==> src/rtl/frame_pattern_gen_if.sv <==
// Purpose: groups the pattern generator's control inputs and frame outputs into one bundle.
// Latency: none; this is wiring only.
// Backpressure: none; Cycle from the send stage paces the frames.
// Ports: Go/Cycle/Mode/BaseColor are driven by the master; GRBSeq/Position/Running are driven by the slave (the generator).
interface frame_pattern_gen_if;
  logic         Go;
  logic         Cycle;
  logic [1:0]   Mode;
  logic [23:0]  BaseColor;
  logic [119:0] GRBSeq;
  logic [2:0]   Position;
  logic         Running;

  modport master (
    output Go, Cycle, Mode, BaseColor,
    input  GRBSeq, Position, Running
  );

  modport slave (
    input  Go, Cycle, Mode, BaseColor,
    output GRBSeq, Position, Running
  );
endinterface

==> src/rtl/frame_pattern_gen.sv <==
// Purpose: 5-LED GRB frame generator (off / solid / scanner / chase) stepped by frame-done strobes.
// Latency: GRBSeq updates one clk after RUN entry or after the Cycle edge that steps the pattern.
// Backpressure: none; the pattern holds between Cycle edges, so a frame never changes mid-send.
// Ports: clk, reset (sync, active-high); bus (slave): Go, Cycle, Mode, BaseColor in; GRBSeq, Position, Running out.
module frame_pattern_gen #(
  parameter logic [7:0] FRAMES_PER_STEP = 8'd4,
  parameter int         NUM_LEDS        = 5
) (
  input  logic          clk,
  input  logic          reset,
  frame_pattern_gen_if.slave bus
);

  typedef enum logic [1:0] {
    IDLE  = 2'd0,
    RUN   = 2'd1,
    BLANK = 2'd2
  } state_t;

  localparam logic [1:0] MODE_SOLID = 2'b01;
  localparam logic [1:0] MODE_SCAN  = 2'b10;
  localparam logic [1:0] MODE_CHASE = 2'b11;

  state_t       state_q, state_d;
  logic         cycle_q;
  logic         cyc_ev;
  logic [7:0]   cnt_q;
  logic         dir_up_q;
  logic [2:0]   pos_q;
  logic [1:0]   mode_l;
  logic [23:0]  color_l;
  logic [119:0] grb_q;

  logic [23:0]  half;
  logic [2:0]   pos_up, pos_dn, chase_prev;
  logic [2:0]   next_pos;
  logic         next_dir_up;
  logic [23:0]  led;
  logic [119:0] pat;

  // A held-high Cycle counts once: only the rising edge is an event.
  assign cyc_ev = bus.Cycle & ~cycle_q;

  assign half = {1'b0, color_l[23:17], 1'b0, color_l[15:9], 1'b0, color_l[7:1]};

  // Out-of-range neighbours (pos+1 = 5, pos-1 wrapping to 7) never match an
  // LED index, so scanner trails clip at the strip ends without extra checks.
  assign pos_up     = pos_q + 3'd1;
  assign pos_dn     = pos_q - 3'd1;
  assign chase_prev = (pos_q == 3'd0) ? 3'd4 : pos_dn;

  // FSM state register
  always_ff @(posedge clk) begin
    if (reset) state_q <= IDLE;
    else       state_q <= state_d;
  end

  // FSM next state; Go is ignored in BLANK so the strip finishes a blank frame.
  always_comb begin
    state_d = state_q;
    case (state_q)
      IDLE:    if (bus.Go) state_d = RUN;
      RUN:     if (!bus.Go) state_d = BLANK;
      BLANK:   if (cyc_ev) state_d = IDLE;
      default: state_d = IDLE;
    endcase
  end

  // Next position on a step. Off and solid modes walk like the scanner; the
  // position is not visible in their frames.
  always_comb begin
    next_pos    = pos_q;
    next_dir_up = dir_up_q;
    if (mode_l == MODE_CHASE) begin
      next_pos = (pos_q == 3'd4) ? 3'd0 : pos_up;
    end else if (dir_up_q) begin
      if (pos_q == 3'd4) begin
        next_pos    = 3'd3;
        next_dir_up = 1'b0;
      end else begin
        next_pos = pos_up;
      end
    end else begin
      if (pos_q == 3'd0) begin
        next_pos    = 3'd1;
        next_dir_up = 1'b1;
      end else begin
        next_pos = pos_dn;
      end
    end
  end

  // Frame pattern from the latched mode/colour; LED0 sits in the top 24 bits.
  always_comb begin
    pat = '0;
    led = '0;
    for (int i = 0; i < NUM_LEDS; i++) begin
      led = '0;
      case (mode_l)
        MODE_SOLID: led = color_l;
        MODE_SCAN: begin
          if (3'(i) == pos_q)                          led = color_l;
          else if (3'(i) == pos_up || 3'(i) == pos_dn) led = half;
        end
        MODE_CHASE: begin
          if (3'(i) == pos_q)           led = color_l;
          else if (3'(i) == chase_prev) led = half;
        end
        default: led = '0;
      endcase
      pat[(NUM_LEDS-1-i)*24 +: 24] = led;
    end
  end

  // Datapath. A Cycle edge in the clk Go falls is not a step: the RUN branch
  // below requires Go, and the FSM leaves RUN on that same edge.
  always_ff @(posedge clk) begin
    if (reset) begin
      cycle_q  <= 1'b0;
      cnt_q    <= '0;
      dir_up_q <= 1'b1;
      pos_q    <= '0;
      mode_l   <= '0;
      color_l  <= '0;
      grb_q    <= '0;
    end else begin
      cycle_q <= bus.Cycle;
      grb_q   <= (state_q == RUN) ? pat : '0;
      if (state_q == IDLE && bus.Go) begin
        pos_q    <= '0;
        dir_up_q <= 1'b1;
        cnt_q    <= '0;
        mode_l   <= bus.Mode;
        color_l  <= bus.BaseColor;
      end else if (state_q == RUN && bus.Go && cyc_ev) begin
        if (cnt_q == FRAMES_PER_STEP - 8'd1) begin
          cnt_q    <= '0;
          pos_q    <= next_pos;
          dir_up_q <= next_dir_up;
          mode_l   <= bus.Mode;
          color_l  <= bus.BaseColor;
        end else begin
          cnt_q <= cnt_q + 8'd1;
        end
      end
    end
  end

  assign bus.GRBSeq   = grb_q;
  assign bus.Position = pos_q;
  assign bus.Running  = (state_q == RUN);

endmodule

==> src/flat_wrapper.sv <==
// flat-port wrapper written by rule: the top's interface ports become plain ports
module frame_pattern_gen_flat 
#(
  parameter logic [7:0] FRAMES_PER_STEP = 8'd4,
  parameter int         NUM_LEDS        = 5
)
  (clk, reset, bus_Go, bus_Cycle, bus_Mode, bus_BaseColor, bus_GRBSeq, bus_Position, bus_Running);
  frame_pattern_gen_if bus_i ();
  input  logic clk;
  input  logic reset;
  input wire logic [$bits(bus_i.Go)-1:0] bus_Go;
  input wire logic [$bits(bus_i.Cycle)-1:0] bus_Cycle;
  input wire logic [$bits(bus_i.Mode)-1:0] bus_Mode;
  input wire logic [$bits(bus_i.BaseColor)-1:0] bus_BaseColor;
  output wire logic [$bits(bus_i.GRBSeq)-1:0] bus_GRBSeq;
  output wire logic [$bits(bus_i.Position)-1:0] bus_Position;
  output wire logic [$bits(bus_i.Running)-1:0] bus_Running;
  assign bus_i.Go = bus_Go;
  assign bus_i.Cycle = bus_Cycle;
  assign bus_i.Mode = bus_Mode;
  assign bus_i.BaseColor = bus_BaseColor;
  assign bus_GRBSeq = bus_i.GRBSeq;
  assign bus_Position = bus_i.Position;
  assign bus_Running = bus_i.Running;
  frame_pattern_gen #(.FRAMES_PER_STEP(FRAMES_PER_STEP), .NUM_LEDS(NUM_LEDS)) u_core (.clk(clk), .reset(reset), .bus(bus_i));
endmodule
==> config.mk <==
export PLATFORM = ihp-sg13g2
export DESIGN_NAME = frame_pattern_gen_flat
export DESIGN_NICKNAME = d
export VERILOG_FILES = /design/src/rtl/frame_pattern_gen_if.sv /design/src/rtl/frame_pattern_gen.sv /design/src/flat_wrapper.sv
export SDC_FILE = /design/constraint.sdc
export NUM_CORES = 1
export LEC_CHECK = 0
export BUFFER_PORTS_ARGS = -buffer_cell sg13g2_buf_2
export CAP_MARGIN = 25
export CORE_MARGIN = 24
export CORE_UTILIZATION = 25
export CTS_CLUSTER_DIAMETER = 150
export DETAILED_ROUTE_END_ITERATION = 10
export PLACE_DENSITY_LB_ADDON = 0.1
export RECOVER_POWER = 100
export SKIP_LAST_GASP = 1
export SLEW_MARGIN = 20
export SYNTH_ARGS = -nofsm -noshare
export SYNTH_HDL_FRONTEND = slang
export SYNTH_SLANG_ARGS = --single-unit
==> constraint.sdc <==
create_clock -name clk -period 1.9 [get_ports clk]
set_clock_uncertainty 0.1 [all_clocks]
set_input_delay 0.38 -clock clk [delete_from_list [all_inputs] [get_ports clk]]
set_output_delay 0.38 -clock clk [all_outputs]
set_load 0.01 [all_outputs]
=== Yosys cells after proc, flatten, opt, wreduce, memory -nomap -nowiden ===
Index checks and enable logic that the tools add are counted.

* $add $sub $neg: 3
* Equality and inequality tests: 26
* Mux-type cells: 45
* Bitwise logic cells: 4
* Reduce and logical (&&, ||, !) cells: 21

{| class="wikitable"
|+ Operators by type and width
! kind !! number
|-
| case mux 24 bit (3 select lines) || 5
|-
| two-way mux 24 bit || 13
|-
| two-way mux 23 bit || 10
|-
| == test 2 x 3 -> 1 bit, first input constant || 8
|-
| two-way mux 3 bit || 6
|-
| == test 1 x 3 -> 1 bit, first input constant || 4
|-
| == test 3 bit, first input constant || 4
|-
| zero test 3 bit || 4
|-
| two-way mux 2 bit || 6
|-
| adder 8 x 1 -> 8 bit, second input constant || 1
|-
| == test 8 x 2 -> 1 bit, second input constant || 1
|-
| two-way mux 8 bit || 1
|-
| == test 2 bit, second input constant || 3
|-
| case mux 2 bit (3 select lines) || 1
|-
| AND reduction 3 bit || 2
|-
| logical OR 1 bit || 5
|-
| == test 2 x 1 -> 1 bit, second input constant || 2
|-
| != test 2 bit, second input constant || 2
|-
| AND reduction 2 bit || 2
|-
| nonzero test 2 bit || 2
|-
| OR reduction 2 bit || 2
|-
| adder 3 x 1 -> 3 bit, second input constant || 1
|-
| == test 3 bit, second input constant || 1
|-
| logical AND 1 bit || 3
|-
| 6 further kinds || 10
|}

* Flip-flop bits (word level): 161
* Input port bits: 30
* Output and inout port bits: 124
* Logic and storage cells: 107

=== Depth between registers and ports, before layout ===
Gate-level depths: netlist (run 1).

* Depth after elaboration: 6
* Gate-level depth with buffers: 9
* Depth with buffers taken out: 5

=== Worst setup path before layout (run 1) ===
No wires, ideal clock.

* Kind: input-to-reg
* Start: input port bus_Go
* End: register u_core.color_l[4]
* Setup time: 126 ps
* Arrival time: 1,145 ps
* Data required time: 1,674 ps
* Slack: 529 ps
* Stages on the path: 8
* Path buffers: 3
* Cells stage by stage: nand2b_1 > buf_2 > or3_1 > o21ai_1 > buf_4 > buf_4 > nand2_1 > a21oi_1

* Word-level cells in the longest chain between the ends: 4
* Elaborated cells on any way between the ends: 7
* Classes of those cells: mux (1); reduce/logical (6)

{| class="wikitable"
|+ RTL lines
! element !! line !! text
|-
| from (decl) || flat_wrapper.sv:11 || <nowiki>input wire logic [$bits(bus_i.Go)-1:0] bus_Go;</nowiki>
|-
| logical AND 1 bit (2 in a row) || frame_pattern_gen.sv:135 || <nowiki>end else if (state_q == RUN && bus.Go && cyc_ev) begin</nowiki>
|-
| nonzero test 2 bit (no source line) || n/a ||
|-
| AND reduction 2 bit (no source line) || n/a ||
|-
| to (signal assigned) || frame_pattern_gen.sv:134 || <nowiki>color_l <= bus.BaseColor;</nowiki>
|-
| to (signal assigned) || frame_pattern_gen.sv:141 || <nowiki>color_l <= bus.BaseColor;</nowiki>
|-
| to (decl) || frame_pattern_gen.sv:31 || <nowiki>logic [23:0] color_l;</nowiki>
|}

Several ways; a longest one is shown, not always the timed one.
A chain may end at the register's enable or synchronous reset.

=== Worst setup path after layout (run 1) ===
* Start: register u_core.state_q[0]
* End: output port bus_Running

* Word-level cells in the longest chain between the ends: 1

{| class="wikitable"
|+ RTL lines
! element !! line !! text
|-
| from (decl) || frame_pattern_gen.sv:24 || <nowiki>state_t state_q, state_d;</nowiki>
|-
| from (signal assigned) || frame_pattern_gen.sv:55 || <nowiki>else state_q <= state_d;</nowiki>
|-
| == test 2 x 1 -> 1 bit || frame_pattern_gen.sv:151 || <nowiki>assign bus.Running = (state_q == RUN);</nowiki>
|-
| to (decl) || flat_wrapper.sv:17 || <nowiki>output wire logic [$bits(bus_i.Running)-1:0] bus_Running;</nowiki>
|}

Every way passes these cells.

==> impl_results.html, run 1 <==
<table>
<tr><th>Metric</th><th>Value</th></tr>
<tr><th colspan="2">Timing</th></tr>
<tr><td>Worst slew margin relative to its limit</td><td>79.7%</td></tr>
<tr><td>Sum of negative setup slack</td><td>0 ns</td></tr>
<tr><td>Slew of the pin with the lowest slew margin</td><td>~0.51 ns</td></tr>
<tr><td>Max-fanout violation count</td><td>1</td></tr>
<tr><td>Total count of hold-check failures in the final report</td><td>0</td></tr>
<tr><td>Fmax</td><td>approximately 620 MHz</td></tr>
<tr><td>Clock period minus final worst setup slack</td><td>~1.6 ns</td></tr>
<tr><td>Final-report setup violation count</td><td>0</td></tr>
<tr><td>Max Transition Viols Final</td><td>0</td></tr>
<tr><td>Period utilization</td><td>between 80% and 90%</td></tr>
<tr><td>Unrepaired setup endpoints after global routing</td><td>false</td></tr>
<tr><th colspan="2">Clock tree</th></tr>
<tr><td>Clock buffers created by TritonCTS</td><td>slightly below 50</td></tr>
<tr><td># hold bufs at CTS</td><td>0</td></tr>
<tr><td>Clock Pin Slew Worst Setup and Hold Paths</td><td>~0.03 ns</td></tr>
<tr><td>CTS root buffer</td><td>sg13g2_buf_8</td></tr>
<tr><td>CTS H-tree lvls</td><td>5</td></tr>
<tr><td>Number of cells upsized or downsized after cts</td><td>0</td></tr>
<tr><td>Number of post-CTS setup repair buffers</td><td>0</td></tr>
<tr><td>Maximum buffer depth of the clock tree</td><td>3</td></tr>
<tr><td>Clock net sink count</td><td>161</td></tr>
<tr><td>CTS tree</td><td>done</td></tr>
<tr><td>Insertion delay to the later sink of the worst-skew pair</td><td>about 0.37 ns</td></tr>
<tr><th colspan="2">Route</th></tr>
<tr><td>Iteration count of the initial detailed-routing pass</td><td>4</td></tr>
<tr><td>Vias per Instance</td><td>5.48</td></tr>
<tr><td>Via count</td><td>roughly 6500</td></tr>
<tr><td>DRC Markers</td><td>0</td></tr>
<tr><td>Number of routed nets with antenna violations</td><td>0</td></tr>
<tr><td>First DRT Iteration DRCs</td><td>234</td></tr>
<tr><td>Wire length on Metal4</td><td>about 630 microns</td></tr>
<tr><td>Routed length on Metal3</td><td>approximately 18000 microns</td></tr>
<tr><td>Routed length on Metal2</td><td>18100 microns</td></tr>
<tr><td>Mean routed wirelength per cell</td><td>about 31 microns</td></tr>
<tr><td>Post-detailed-routing wire length</td><td>~37000 microns</td></tr>
<tr><th colspan="2">GRT</th></tr>
<tr><td>Global route overflow</td><td>0</td></tr>
<tr><td>Number of antenna violations at the first check in global routing</td><td>0</td></tr>
<tr><td>First-pass GRT wire length</td><td>around 54000 microns</td></tr>
<tr><td>Total track usage</td><td>about 6.2%</td></tr>
<tr><td>Pin count of the biggest net entering global routing</td><td>17</td></tr>
<tr><td>Vias in the first global route</td><td>between 7000 and 8000</td></tr>
<tr><th colspan="2">Min path</th></tr>
<tr><td>Cell depth of the worst hold path</td><td>2</td></tr>
<tr><td>Worst Min Path Start</td><td>reset</td></tr>
<tr><td>Destination of the worst hold path</td><td>u_core.cycle_q</td></tr>
<tr><td>Worst hold-check path type</td><td>in2reg</td></tr>
<tr><th colspan="2">Logic synthesis</th></tr>
<tr><td>Synth Instances</td><td>790</td></tr>
<tr><td>Post-synthesis average cell area</td><td>between 15 and 20 sq um</td></tr>
<tr><td>Most area-consuming cells after synthesis</td><td>sg13g2_dfrbpq_1 (58%), sg13g2_a22oi_1 (7.5%), sg13g2_nand2_1 (6.7%), sg13g2_nor2_1 (4.3%), sg13g2_a21oi_1 (3.8%)</td></tr>
<tr><td>Sequential area share after synthesis</td><td>around 58%</td></tr>
<tr><td>Most instantiated library cell after synthesis</td><td>sg13g2_dfrbpq_1</td></tr>
<tr><td>Number of warnings reported in the yosys synthesis log</td><td>1</td></tr>
<tr><td>Ys flop type</td><td>sg13g2_dfrbpq_1</td></tr>
<tr><td>Number of library cell types mapped by synthesis</td><td>33</td></tr>
<tr><td>Yosys top cell by area</td><td>sg13g2_dfrbpq_1</td></tr>
<tr><td>Area of the mapped netlist</td><td>approximately 0.014 sq mm</td></tr>
<tr><td>Most instantiated cells after synthesis</td><td>sg13g2_dfrbpq_1 (161), sg13g2_nand2_1 (124), sg13g2_a22oi_1 (94)</td></tr>
<tr><td>Portion of synthesized cell area occupied by the leading cell type</td><td>between 50% and 60%</td></tr>
<tr><td>Yosys reg bits</td><td>161</td></tr>
<tr><th colspan="2">Power</th></tr>
<tr><td>Leakage power figure</td><td>~2300 nW</td></tr>
<tr><td>Peak VDD IR</td><td>between 8 and 9 mV</td></tr>
<tr><td>Power Density</td><td>~500 mW/mm^2</td></tr>
<tr><th colspan="2">Worst setup path</th></tr>
<tr><td>Required time at the worst-slack endpoint</td><td>approximately 1.4 ns</td></tr>
<tr><td>Beginning of the worst register-to-register path</td><td>u_core.state_q[0]</td></tr>
<tr><td>Destination of the worst register-to-register timing path</td><td>u_core.bus.GRBSeq[67]</td></tr>
<tr><td>Register-to-register path setup slack</td><td>approximately 0.31 ns</td></tr>
<tr><td>Series of cell instances along the critical path</td><td>nor2b_1 &gt; buf_1 &gt; buf_1</td></tr>
<tr><td>Worst R2R Path Depth</td><td>6</td></tr>
<tr><td>Data arrival time at the worst-slack endpoint</td><td>roughly 1.1 ns</td></tr>
<tr><td>Endpoint kind of the worst setup timing path</td><td>primary output</td></tr>
<tr><td>Max FO, Critical Path</td><td>6</td></tr>
<tr><td>CP max stage cell</td><td>sg13g2_dfrbpq_1</td></tr>
<tr><td>CP startpoint kind</td><td>register</td></tr>
<tr><td>Longest individual stage delay on the worst path</td><td>about 0.24 ns</td></tr>
<tr><td>Start-to-end type of the worst setup path</td><td>reg2out</td></tr>
<tr><td>Most common cell type on the critical path</td><td>sg13g2_buf_1</td></tr>
<tr><th colspan="2">Floorplanning</th></tr>
<tr><td>Num rows</td><td>60</td></tr>
<tr><td>Tap Cells</td><td>0</td></tr>
<tr><td>Placeable core region</td><td>approximately 0.053 sq mm</td></tr>
<tr><td>Starting density of the core</td><td>around 26%</td></tr>
<tr><td>Total die area</td><td>0.0788 sq mm</td></tr>
<tr><td>I/O pins</td><td>154</td></tr>
<tr><td>Die X-Extent</td><td>281 microns</td></tr>
<tr><td>Die outline height</td><td>about 280 microns</td></tr>
<tr><th colspan="2">Layout</th></tr>
<tr><td>Number of standard cells in the final layout excluding fillers</td><td>around 1200</td></tr>
<tr><td>Area occupied by multi-input gates</td><td>0.00481 sq mm</td></tr>
<tr><td>Fill cell count</td><td>~3500</td></tr>
<tr><td># nets final</td><td>around 1200</td></tr>
<tr><td>Antenna Cells</td><td>0</td></tr>
<tr><td>Fraction of final layout cells with drive strength greater than 1</td><td>7.72%</td></tr>
<tr><td>Final Core Density</td><td>33.1%</td></tr>
<tr><td>Area grow syn2layout</td><td>28.9%</td></tr>
<tr><td>FF+latch area</td><td>slightly below 0.008 sq mm</td></tr>
<tr><th colspan="2">Place</th></tr>
<tr><td>Final Wtd Congestion</td><td>around 0.50</td></tr>
<tr><td>Count of buffers inserted at the top-level ports</td><td>153</td></tr>
<tr><td>Placed insts</td><td>roughly 1100</td></tr>
<tr><td>Sum of net half-perimeters after detailed placement</td><td>about 29000 microns</td></tr>
<tr><th colspan="2">Job</th></tr>
<tr><td>Max-capacitance violation count</td><td>0</td></tr>
<tr><th colspan="2">Status</th></tr>
<tr><td>Result of the run</td><td>finished, violations left</td></tr>
<tr><td>Violations in the final reports</td><td>max-fanout violations</td></tr>
</table>
==> layout by cell type (no fill, tap or decap), drive strengths merged <==
cell type	count
tiehi	161
or3	2
xor2	5
or2	21
dfrbpq	161
xnor2	4
mux2	5
inv	6
nor4	4
buf	318
and2	14
a22oi	94
nand3	43
nand2b	15
nor2	82
nor3	10
nand4	5
nand3b	3
a21o	2
nand2	124
nor2b	17
o21ai	23
a21oi	57
and3	3
==> how the worst max path moves through the flow <==
stage          cells past startpoint               from                      to
2_1_floorplan                      8             bus_Go       u_core.color_l[4]
3_3_place_gp                       7              reset   u_core.bus.GRBSeq[30]
3_5_place_dp                       7              reset   u_core.bus.GRBSeq[52]
4_1_cts                            6   u_core.mode_l[1]   u_core.bus.GRBSeq[52]
5_1_grt                            7  u_core.state_q[0]  u_core.bus.GRBSeq[107]
6_report                           3  u_core.state_q[0]             bus_Running
==> registers in the layout (all words and copies together) (netlist names) <==
signal               count
u_core.bus.GRBSeq      120
u_core.color_l          24
u_core.cnt_q             8
u_core.bus.Position      3
u_core.mode_l            2
u_core.state_q           2
u_core.cycle_q           1
u_core.dir_up_q          1
==> layer usage <==
layer / GRT usage (%) / part of all wire [%]
Metal5: 0 / 0
Metal4: 0.0714 / 1.7
Metal3: 11.0 / 49
Metal2: 14.1 / 49
==> metrics by stage <==
stage	cell area, sq um	setup slack [ns]	hold WS (ns)	total power, mW
final	17400	0.291	0.0713	8.67
after global routing	17400	0.162	0.0423	8.96
after CTS	17700	0.306	0.0476	8.74
after detailed placement	16200	0.259	0.216	5.03
after global placement	16200	0.277	0.225	5.03
after floorplan	14700	0.529	0.192	4.90
==> critical path: cells and delay by family (launching register included) <==
| kind | cells | cell delay [ns] |
|---|---|---|
| AND/OR/NAND/NOR | 1 | 0.21 |
| buffers and inverters | 2 | 0.31 |
| flip-flops | 1 | 0.24 |
==> report_power, final <==
part / internal, mW / total, mW / switching, mW
logic: 0.0905 / 0.306 / 0.216
registers: 4.63 / 4.68 / 0.0460
clock network: 2.50 / 3.69 / 1.18
==> final cells by class <==
class,instances,share of cell area (%)
clock inverter,1,0.0312
timing repair buffer,269,11.7
tie,161,6.70
clock buffer,49,8.62
sequential,161,45.2
multi-input combinational,533,27.6
inverter,5,0.156
==> cells by family (layout without fill, tap and decap cells) <==
kind of cell,count (synthesis),count (layout),synth area share [%]
simple gates,343,343,20.9
compound gates,176,176,13.1
flops,161,161,58.3
buf+inv,95,324,5.94
xor+xnor,9,9,0.966
mux,5,5,0.671
other cells,1,161,0.0536
(Power assumes the default switching activity.)
==> run 2: changes to the inputs <==
==> constraint.sdc (replaced) <==
create_clock -name clk -period 1.34 [get_ports clk]
set_clock_uncertainty 0.1 [all_clocks]
set_input_delay 0.268 -clock clk [delete_from_list [all_inputs] [get_ports clk]]
set_output_delay 0.268 -clock clk [all_outputs]
set_load 0.01 [all_outputs]
==> impl_results.html, run 2 (synthesized netlist as in run 1, its figures left out) <==
<table>
<tr><th>Metric</th><th>Value</th></tr>
<tr><th colspan="2">Status</th></tr>
<tr><td>Result of the run</td><td>finished, violations left (unchanged)</td></tr>
<tr><td>Violations in the final reports</td><td>max-fanout violations (unchanged)</td></tr>
<tr><th colspan="2">GRT</th></tr>
<tr><td>Number of antenna violations at the first check in global routing</td><td>0 (unchanged)</td></tr>
<tr><td>Global route overflow</td><td>0 (unchanged)</td></tr>
<tr><td>Total track usage</td><td>6.27% (was 6.24%)</td></tr>
<tr><td>Vias in the first global route</td><td>7291 (was 7001)</td></tr>
<tr><td>Pin count of the biggest net entering global routing</td><td>17 (unchanged)</td></tr>
<tr><td>First-pass GRT wire length</td><td>54500 microns (was 53700 microns)</td></tr>
<tr><th colspan="2">Timing</th></tr>
<tr><td>Final hold slack</td><td>0.117 ns (was 0.0713 ns)</td></tr>
<tr><td>Worst slew margin relative to its limit</td><td>86.3% (was 79.7%)</td></tr>
<tr><td>Unrepaired setup endpoints after global routing</td><td>true (was false)</td></tr>
<tr><td>Clock period minus final worst setup slack</td><td>between 1 and 1.5 ns</td></tr>
<tr><td>Total count of hold-check failures in the final report</td><td>0 (unchanged)</td></tr>
<tr><td>Period utilization</td><td>a little over nine tenths</td></tr>
<tr><td>Slew of the pin with the lowest slew margin</td><td>0.344 ns (was 0.508 ns)</td></tr>
<tr><td>Max Transition Viols Final</td><td>0 (unchanged)</td></tr>
<tr><td>Max-fanout violation count</td><td>1 (unchanged)</td></tr>
<tr><td>Fmax</td><td>between 700 and 800 MHz</td></tr>
<tr><td>Final-report setup violation count</td><td>0 (unchanged)</td></tr>
<tr><td>Setup slack after layout</td><td>0.0376 ns (was 0.291 ns)</td></tr>
<tr><th colspan="2">Clock tree</th></tr>
<tr><td>Maximum buffer depth of the clock tree</td><td>3 (unchanged)</td></tr>
<tr><td>Clock net sink count</td><td>161 (unchanged)</td></tr>
<tr><td>Clock buffers created by TritonCTS</td><td>49 (unchanged)</td></tr>
<tr><td>Insertion delay to the later sink of the worst-skew pair</td><td>0.37 ns (about the same)</td></tr>
<tr><td>CTS tree</td><td>done (unchanged)</td></tr>
<tr><td>CTS H-tree lvls</td><td>5 (unchanged)</td></tr>
<tr><td>Clock Pin Slew Worst Setup and Hold Paths</td><td>0.03 ns (about the same)</td></tr>
<tr><td>CTS root buffer</td><td>sg13g2_buf_8 (unchanged)</td></tr>
<tr><th colspan="2">Floorplanning</th></tr>
<tr><td>Num rows</td><td>60 (unchanged)</td></tr>
<tr><td>Die X-Extent</td><td>281 microns (unchanged)</td></tr>
<tr><td>Tap Cells</td><td>0 (unchanged)</td></tr>
<tr><td>I/O pins</td><td>154 (unchanged)</td></tr>
<tr><td>Total die area</td><td>0.0788 sq mm (unchanged)</td></tr>
<tr><td>Die outline height</td><td>281 microns (unchanged)</td></tr>
<tr><td>Starting density of the core</td><td>25.7% (unchanged)</td></tr>
<tr><td>Placeable core region</td><td>0.0527 sq mm (unchanged)</td></tr>
<tr><th colspan="2">Power</th></tr>
<tr><td>Peak VDD IR</td><td>14.7 mV (was 8.16 mV)</td></tr>
<tr><td>Power Density</td><td>646 mW/mm^2 (was 497 mW/mm^2)</td></tr>
<tr><td>Total power</td><td>12.4 mW (was 8.67 mW)</td></tr>
<tr><td>Leakage power figure</td><td>2180 nW (was 2270 nW)</td></tr>
<tr><th colspan="2">Place</th></tr>
<tr><td>Count of buffers inserted at the top-level ports</td><td>153 (unchanged)</td></tr>
<tr><td>Worst setup slack before clock tree synthesis</td><td>-0.0470 ns (was 0.259 ns)</td></tr>
<tr><td>Placed insts</td><td>1190 (was 1129)</td></tr>
<tr><td>Final Wtd Congestion</td><td>0.497 (was 0.496)</td></tr>
<tr><td>Sum of net half-perimeters after detailed placement</td><td>29800 microns (was 29100 microns)</td></tr>
<tr><th colspan="2">Route</th></tr>
<tr><td>Routed length on Metal3</td><td>18100 microns (was 18200 microns)</td></tr>
<tr><td>Iteration count of the initial detailed-routing pass</td><td>4 (unchanged)</td></tr>
<tr><td>Post-detailed-routing wire length</td><td>37500 microns (was 36900 microns)</td></tr>
<tr><td>First DRT Iteration DRCs</td><td>250 (was 234)</td></tr>
<tr><td>DRC Markers</td><td>0 (unchanged)</td></tr>
<tr><td>Number of routed nets with antenna violations</td><td>0 (unchanged)</td></tr>
<tr><td>Routed length on Metal2</td><td>19000 microns (was 18100 microns)</td></tr>
<tr><td>Mean routed wirelength per cell</td><td>29.2 microns (was 31.3 microns)</td></tr>
<tr><td>Vias per Instance</td><td>5.32 (was 5.48)</td></tr>
<tr><td>Wire length on Metal4</td><td>378 microns (was 625 microns)</td></tr>
<tr><td>Via count</td><td>6839 (was 6465)</td></tr>
<tr><th colspan="2">Layout</th></tr>
<tr><td>Fraction of final layout cells with drive strength greater than 1</td><td>15.3% (was 7.72%)</td></tr>
<tr><td>Number of standard cells in the final layout excluding fillers</td><td>1285 (was 1179)</td></tr>
<tr><td>Antenna Cells</td><td>0 (unchanged)</td></tr>
<tr><td>Flip-flop count of the largest register, all copies and words added</td><td>120 (unchanged)</td></tr>
<tr><td># nets final</td><td>1316 (was 1210)</td></tr>
<tr><td>Commonest non-fill, non-tap cell in the layout</td><td>sg13g2_buf_1 (unchanged)</td></tr>
<tr><td>Final Core Density</td><td>36.4% (was 33.1%)</td></tr>
<tr><td>Commonest cells after routing, fill and taps aside</td><td>sg13g2_buf_1 (236), sg13g2_tiehi (161), sg13g2_dfrbpq_1 (155) (was sg13g2_buf_1 (233), sg13g2_dfrbpq_1 (161), sg13g2_tiehi (161))</td></tr>
<tr><td>Area grow syn2layout</td><td>41.9% (was 28.9%)</td></tr>
<tr><th colspan="2">Worst setup path</th></tr>
<tr><td>CP startpoint kind</td><td>register (unchanged)</td></tr>
<tr><td>Beginning of the worst register-to-register path</td><td>u_core.bus.Position[1] (was u_core.state_q[0])</td></tr>
<tr><td>Max FO, Critical Path</td><td>8 (was 6)</td></tr>
<tr><td>Worst setup path startpoint</td><td>u_core.bus.Position[1] (was u_core.state_q[0])</td></tr>
<tr><td>Destination of the worst register-to-register timing path</td><td>u_core.bus.GRBSeq[114] (was u_core.bus.GRBSeq[67])</td></tr>
<tr><td>Start-to-end type of the worst setup path</td><td>reg2out (unchanged)</td></tr>
<tr><td>Data arrival time at the worst-slack endpoint</td><td>0.93 ns (was 1.13 ns)</td></tr>
<tr><td>Endpoint kind of the worst setup timing path</td><td>primary output (unchanged)</td></tr>
<tr><td>Required time at the worst-slack endpoint</td><td>0.97 ns (was 1.42 ns)</td></tr>
<tr><td>Capturing element of the worst setup path</td><td>bus_Position[1] (was bus_Running)</td></tr>
<tr><td>Register-to-register path setup slack</td><td>0.05 ns (was 0.31 ns)</td></tr>
<tr><td>Worst R2R Path Depth</td><td>8 (was 6)</td></tr>
<tr><th colspan="2">Min path</th></tr>
<tr><td>Worst hold-check path type</td><td>in2reg (unchanged)</td></tr>
<tr><th colspan="2">Job</th></tr>
<tr><td>Max-capacitance violation count</td><td>0 (unchanged)</td></tr>
</table>
==> run 2: where the power goes <==
part / total (mW) / internal (mW) / switching, mW
Sequential: 6.64 / 6.57 / 0.0631
Combinational: 0.585 / 0.248 / 0.337
Clock: 5.18 / 3.54 / 1.64
==> run 2: critical path, stage by stage, from the launching register on <==
cell	delay, ns
sg13g2_dfrbpq_2	0.23
sg13g2_buf_2	0.12
sg13g2_buf_4	0.12
sg13g2_buf_2	0.10
==> run 2: how the worst min path moves through the flow <==
stage | from | to | slack, ns | cells after the start
3_3_place_gp | u_core.cnt_q[1] | u_core.cnt_q[1] | 0.22 | 2
5_1_grt | reset | u_core.color_l[23] | 0.11 | 3
3_5_place_dp | u_core.cnt_q[1] | u_core.cnt_q[1] | 0.22 | 2
6_report | bus_Go | u_core.state_q[1] | 0.12 | 5
4_1_cts | bus_Go | u_core.state_q[1] | 0.08 | 5
2_1_floorplan | u_core.color_l[16] | u_core.color_l[16] | 0.19 | 2
==> run 2: final cells by class <==
type                       count  area [sq um]
fill                        3488         33500
sequential                   161          7900
multi-input combinational    533          4950
timing repair buffer         375          3650
clock buffer                  49          1500
tie                          161          1170
inverter                       5          27.2
clock inverter                 1          5.44
==> run 2: metrics by stage <==
stage / instance area (sq um) / setup TNS (ns)
6_report: 19200 / 0
3_3_place_gp: 17200 / -0.723
5_1_grt: 19200 / -0.964
4_1_cts: 19200 / -0.00767
3_5_place_dp: 17200 / -0.827
2_1_floorplan: 14700 / 0
==> run 2: metal layers <==
| layer | up-vias | share of wire (%) | GRT usage, % |
|---|---|---|---|
| Metal5 | - | 0.013 | 0 |
| Metal4 | 2 | 1.0 | 0 |
| Metal3 | 77 | 48 | 11.0 |
| Metal2 | 3121 | 51 | 14.3 |
| Metal1 | 3639 | - | - |
==> run 2: repair_timing <==
action                     CTS  global route
hold endpoints to repair    27             0
setup buffers                0            18
setup endpoints to repair   42           116
resized for setup           15            45
hold buffers                27             0
pin swaps                    3            29
==> run 3: changes to the inputs <==
--- a/config.mk
+++ b/config.mk
@@ -8,11 +8,12 @@
 export BUFFER_PORTS_ARGS = -buffer_cell sg13g2_buf_2
 export CAP_MARGIN = 25
 export CORE_MARGIN = 24
-export CORE_UTILIZATION = 25
+export CORE_UTILIZATION = 45
 export CTS_CLUSTER_DIAMETER = 150
 export DETAILED_ROUTE_END_ITERATION = 10
 export PLACE_DENSITY_LB_ADDON = 0.1
 export RECOVER_POWER = 100
+export REMOVE_ABC_BUFFERS = 1
 export SKIP_LAST_GASP = 1
 export SLEW_MARGIN = 20
 export SYNTH_ARGS = -nofsm -noshare
==> impl_results.html, run 3 (synthesized netlist as in run 1, its figures left out) <==
<table>
<tr><th>Metric</th><th>Value</th></tr>
<tr><th colspan="2">Worst setup path</th></tr>
<tr><td>CP startpoint kind</td><td>primary input (was register)</td></tr>
<tr><td>Crit-path leading delay family</td><td>buffers and inverters (unchanged)</td></tr>
<tr><td>Max FO, Critical Path</td><td>5 (was 8)</td></tr>
<tr><td>Start-to-end type of the worst setup path</td><td>in2reg (was reg2out)</td></tr>
<tr><td>Destination of the worst register-to-register timing path</td><td>u_core.bus.GRBSeq[27] (was u_core.bus.GRBSeq[114])</td></tr>
<tr><td>Beginning of the worst register-to-register path</td><td>u_core.bus.Position[2] (was u_core.bus.Position[1])</td></tr>
<tr><td>Longest individual stage delay on the worst path</td><td>0.35 ns (was 0.23 ns)</td></tr>
<tr><td>CP max stage cell</td><td>sg13g2_dlygate4sd3_1 (was sg13g2_dfrbpq_2)</td></tr>
<tr><td>Worst R2R Path Depth</td><td>8 (unchanged)</td></tr>
<tr><td>Series of cell instances along the critical path</td><td>dlygate4sd3_1 &gt; buf_2 &gt; nand2b_1 &gt; buf_1 &gt; nor4_2 &gt; nand4_1 &gt; xor2_1 &gt; nor2_1 (was buf_2 &gt; buf_4 &gt; buf_2)</td></tr>
<tr><td>Data arrival time at the worst-slack endpoint</td><td>1.47 ns (was 0.93 ns)</td></tr>
<tr><td>Required time at the worst-slack endpoint</td><td>1.49 ns (was 0.97 ns)</td></tr>
<tr><td>Endpoint kind of the worst setup timing path</td><td>register (was primary output)</td></tr>
<tr><td>Register-to-register path setup slack</td><td>0.03 ns (was 0.05 ns)</td></tr>
<tr><td>Count of buffer and inverter cells on the critical path</td><td>3 (unchanged)</td></tr>
<tr><th colspan="2">Route</th></tr>
<tr><td>Vias per Instance</td><td>5.42 (was 5.32)</td></tr>
<tr><td>Mean routed wirelength per cell</td><td>25.4 microns (was 29.2 microns)</td></tr>
<tr><td>Wire length on Metal4</td><td>1060 microns (was 378 microns)</td></tr>
<tr><td>DRC Markers</td><td>0 (unchanged)</td></tr>
<tr><td>Via count</td><td>6795 (was 6839)</td></tr>
<tr><td>Number of routed nets with antenna violations</td><td>0 (unchanged)</td></tr>
<tr><td>Iteration count of the initial detailed-routing pass</td><td>4 (unchanged)</td></tr>
<tr><td>Routed length on Metal2</td><td>17400 microns (was 19000 microns)</td></tr>
<tr><td>Routed length on Metal3</td><td>13300 microns (was 18100 microns)</td></tr>
<tr><td>First DRT Iteration DRCs</td><td>349 (was 250)</td></tr>
<tr><td>Post-detailed-routing wire length</td><td>31900 microns (was 37500 microns)</td></tr>
<tr><th colspan="2">Layout</th></tr>
<tr><td>Flip-flop count of the largest register, all copies and words added</td><td>120 (unchanged)</td></tr>
<tr><td>Antenna Cells</td><td>0 (unchanged)</td></tr>
<tr><td># nets final</td><td>1285 (was 1316)</td></tr>
<tr><td>Area grow syn2layout</td><td>39.0% (was 41.9%)</td></tr>
<tr><td>Fraction of final layout cells with drive strength greater than 1</td><td>13.5% (was 15.3%)</td></tr>
<tr><td>Commonest cells after routing, fill and taps aside</td><td>sg13g2_buf_1 (221), sg13g2_tiehi (161), sg13g2_dfrbpq_1 (157) (was sg13g2_buf_1 (236), sg13g2_tiehi (161), sg13g2_dfrbpq_1 (155))</td></tr>
<tr><td>Commonest non-fill, non-tap cell in the layout</td><td>sg13g2_buf_1 (unchanged)</td></tr>
<tr><td>Fill cell count</td><td>1558 (was 3488)</td></tr>
<tr><th colspan="2">Timing</th></tr>
<tr><td>Sum of negative setup slack</td><td>0 ns (unchanged)</td></tr>
<tr><td>Unrepaired setup endpoints after global routing</td><td>true (unchanged)</td></tr>
<tr><td>Fmax</td><td>757 MHz (was 768 MHz)</td></tr>
<tr><td>Clock period minus final worst setup slack</td><td>1.32 ns (was 1.30 ns)</td></tr>
<tr><td>Final hold slack</td><td>0.0381 ns (was 0.117 ns)</td></tr>
<tr><td>Slew of the pin with the lowest slew margin</td><td>0.234 ns (was 0.344 ns)</td></tr>
<tr><td>Final-report setup violation count</td><td>0 (unchanged)</td></tr>
<tr><td>Period utilization</td><td>98.6% (was 97.2%)</td></tr>
<tr><td>Worst slew margin relative to its limit</td><td>90.7% (was 86.3%)</td></tr>
<tr><td>Max Transition Viols Final</td><td>0 (unchanged)</td></tr>
<tr><td>Max-fanout violation count</td><td>1 (unchanged)</td></tr>
<tr><td>Total count of hold-check failures in the final report</td><td>0 (unchanged)</td></tr>
<tr><th colspan="2">Floorplanning</th></tr>
<tr><td>Die X-Extent</td><td>221 microns (was 281 microns)</td></tr>
<tr><td>Starting density of the core</td><td>45.9% (was 25.7%)</td></tr>
<tr><td>Num rows</td><td>45 (was 60)</td></tr>
<tr><td>Tap Cells</td><td>0 (unchanged)</td></tr>
<tr><td>Die outline height</td><td>221 microns (was 281 microns)</td></tr>
<tr><td>I/O pins</td><td>154 (unchanged)</td></tr>
<tr><td>Placeable core region</td><td>0.0295 sq mm (was 0.0527 sq mm)</td></tr>
<tr><td>Total die area</td><td>0.0490 sq mm (was 0.0788 sq mm)</td></tr>
<tr><th colspan="2">Clock tree</th></tr>
<tr><td>CTS H-tree lvls</td><td>5 (unchanged)</td></tr>
<tr><td>CTS tree</td><td>done (unchanged)</td></tr>
<tr><td>Clock buffers created by TritonCTS</td><td>49 (unchanged)</td></tr>
<tr><td>Clock net sink count</td><td>161 (unchanged)</td></tr>
<tr><td>CTS root buffer</td><td>sg13g2_buf_8 (unchanged)</td></tr>
<tr><td>Maximum buffer depth of the clock tree</td><td>3 (unchanged)</td></tr>
<tr><td>Insertion delay to the later sink of the worst-skew pair</td><td>0.37 ns (about the same)</td></tr>
<tr><td>Clock Pin Slew Worst Setup and Hold Paths</td><td>0.03 ns (about the same)</td></tr>
<tr><th colspan="2">Status</th></tr>
<tr><td>Violations in the final reports</td><td>max-fanout violations (unchanged)</td></tr>
<tr><td>Result of the run</td><td>finished, violations left (unchanged)</td></tr>
<tr><th colspan="2">GRT</th></tr>
<tr><td>Number of antenna violations at the first check in global routing</td><td>0 (unchanged)</td></tr>
<tr><td>First-pass GRT wire length</td><td>48200 microns (was 54500 microns)</td></tr>
<tr><td>Total track usage</td><td>8.68% (was 6.27%)</td></tr>
<tr><td>Pin count of the biggest net entering global routing</td><td>17 (unchanged)</td></tr>
<tr><td>Global route overflow</td><td>0 (unchanged)</td></tr>
<tr><td>Vias in the first global route</td><td>6859 (was 7291)</td></tr>
<tr><th colspan="2">Place</th></tr>
<tr><td>Count of buffers inserted at the top-level ports</td><td>153 (unchanged)</td></tr>
<tr><td>Final Wtd Congestion</td><td>0.518 (was 0.497)</td></tr>
<tr><td>Sum of net half-perimeters after detailed placement</td><td>24900 microns (was 29800 microns)</td></tr>
<tr><th colspan="2">Power</th></tr>
<tr><td>Total power</td><td>12.3 mW (was 12.4 mW)</td></tr>
<tr><td>Power Density</td><td>653 mW/mm^2 (was 646 mW/mm^2)</td></tr>
<tr><td>Leakage power figure</td><td>778 nW (was 2180 nW)</td></tr>
<tr><td>Peak VDD IR</td><td>14.9 mV (was 14.7 mV)</td></tr>
<tr><th colspan="2">Min path</th></tr>
<tr><td>Worst Min Path Start</td><td>bus_Go (unchanged)</td></tr>
<tr><td>Destination of the worst hold path</td><td>u_core.state_q[1] (unchanged)</td></tr>
<tr><td>Worst hold-check path type</td><td>in2reg (unchanged)</td></tr>
<tr><td>Cell depth of the worst hold path</td><td>4 (was 5)</td></tr>
<tr><th colspan="2">Job</th></tr>
<tr><td>Max-capacitance violation count</td><td>0 (unchanged)</td></tr>
</table>
[run 3: per-layer routing]
layer	global-route usage (%)	up-vias	part of all wire (%)
Metal5	0	-	0.13
Metal3	13.4	168	42
Metal4	0.0992	2	3.3
Metal2	22.2	3031	55
Metal1	-	3594	-
[run 3: power by group]
part           switching (mW)  internal (mW)
Clock                    1.55           3.54
Sequential             0.0522           6.57
Combinational           0.325          0.232
Total                    1.93           10.3
[run 3: per-stage QoR]
step	util, %	cells	setup slack [ns]	cell area (sq um)
floorplan	-	860	-2.02	13900
global placement	57.2	1169	-0.0282	16900
detailed placement	57.2	1169	-0.0577	16900
CTS	63.9	1248	0.00991	18800
global route	63.8	1254	-0.0325	18800
finish	63.8	1254	0.0194	18800
[run 3: worst max path at each step]
stage | end | cells past startpoint | startpoint
6_report | u_core.cnt_q[6] | 8 | bus_Cycle
5_1_grt | u_core.bus.GRBSeq[0] | 7 | u_core.bus.Position[0]
4_1_cts | u_core.bus.GRBSeq[53] | 6 | u_core.mode_l[1]
3_5_place_dp | u_core.bus.GRBSeq[77] | 7 | u_core.bus.Position[1]
3_3_place_gp | u_core.bus.GRBSeq[78] | 7 | u_core.bus.Position[1]
2_1_floorplan | u_core.bus.GRBSeq[100] | 5 | u_core.mode_l[1]
[run 3: final cells by class]
class | count | area (sq um) | share of cell area (%)
multi-input cells | 533 | 4900 | 26.1
tie cells | 161 | 1170 | 6.21
clock buffers | 49 | 1500 | 8.00
inverters | 5 | 27.2 | 0.145
clock inverters | 1 | 5.44 | 0.0289
repair buffers | 344 | 3300 | 17.6
flip-flops and latches | 161 | 7890 | 42.0
[run 3: timing repair]
action                                 in CTS  in global routing
gates resized for setup                     8                 27
setup buffers                               2                  7
hold buffers                               27                  0
setup endpoints to repair                  16                125
endpoints found under the hold margin      27                  0
pin swaps                                   2                 14
[run 3: worst register-to-register path, stage by stage (launching register included)]
cell             delay (ns)
sg13g2_dfrbpq_2        0.21
sg13g2_nand2b_2        0.14
sg13g2_buf_1           0.10
sg13g2_o21ai_1         0.08
sg13g2_and3_1          0.18
sg13g2_buf_4           0.14
sg13g2_buf_8           0.09
sg13g2_a22oi_1         0.06
sg13g2_nor2_1          0.09
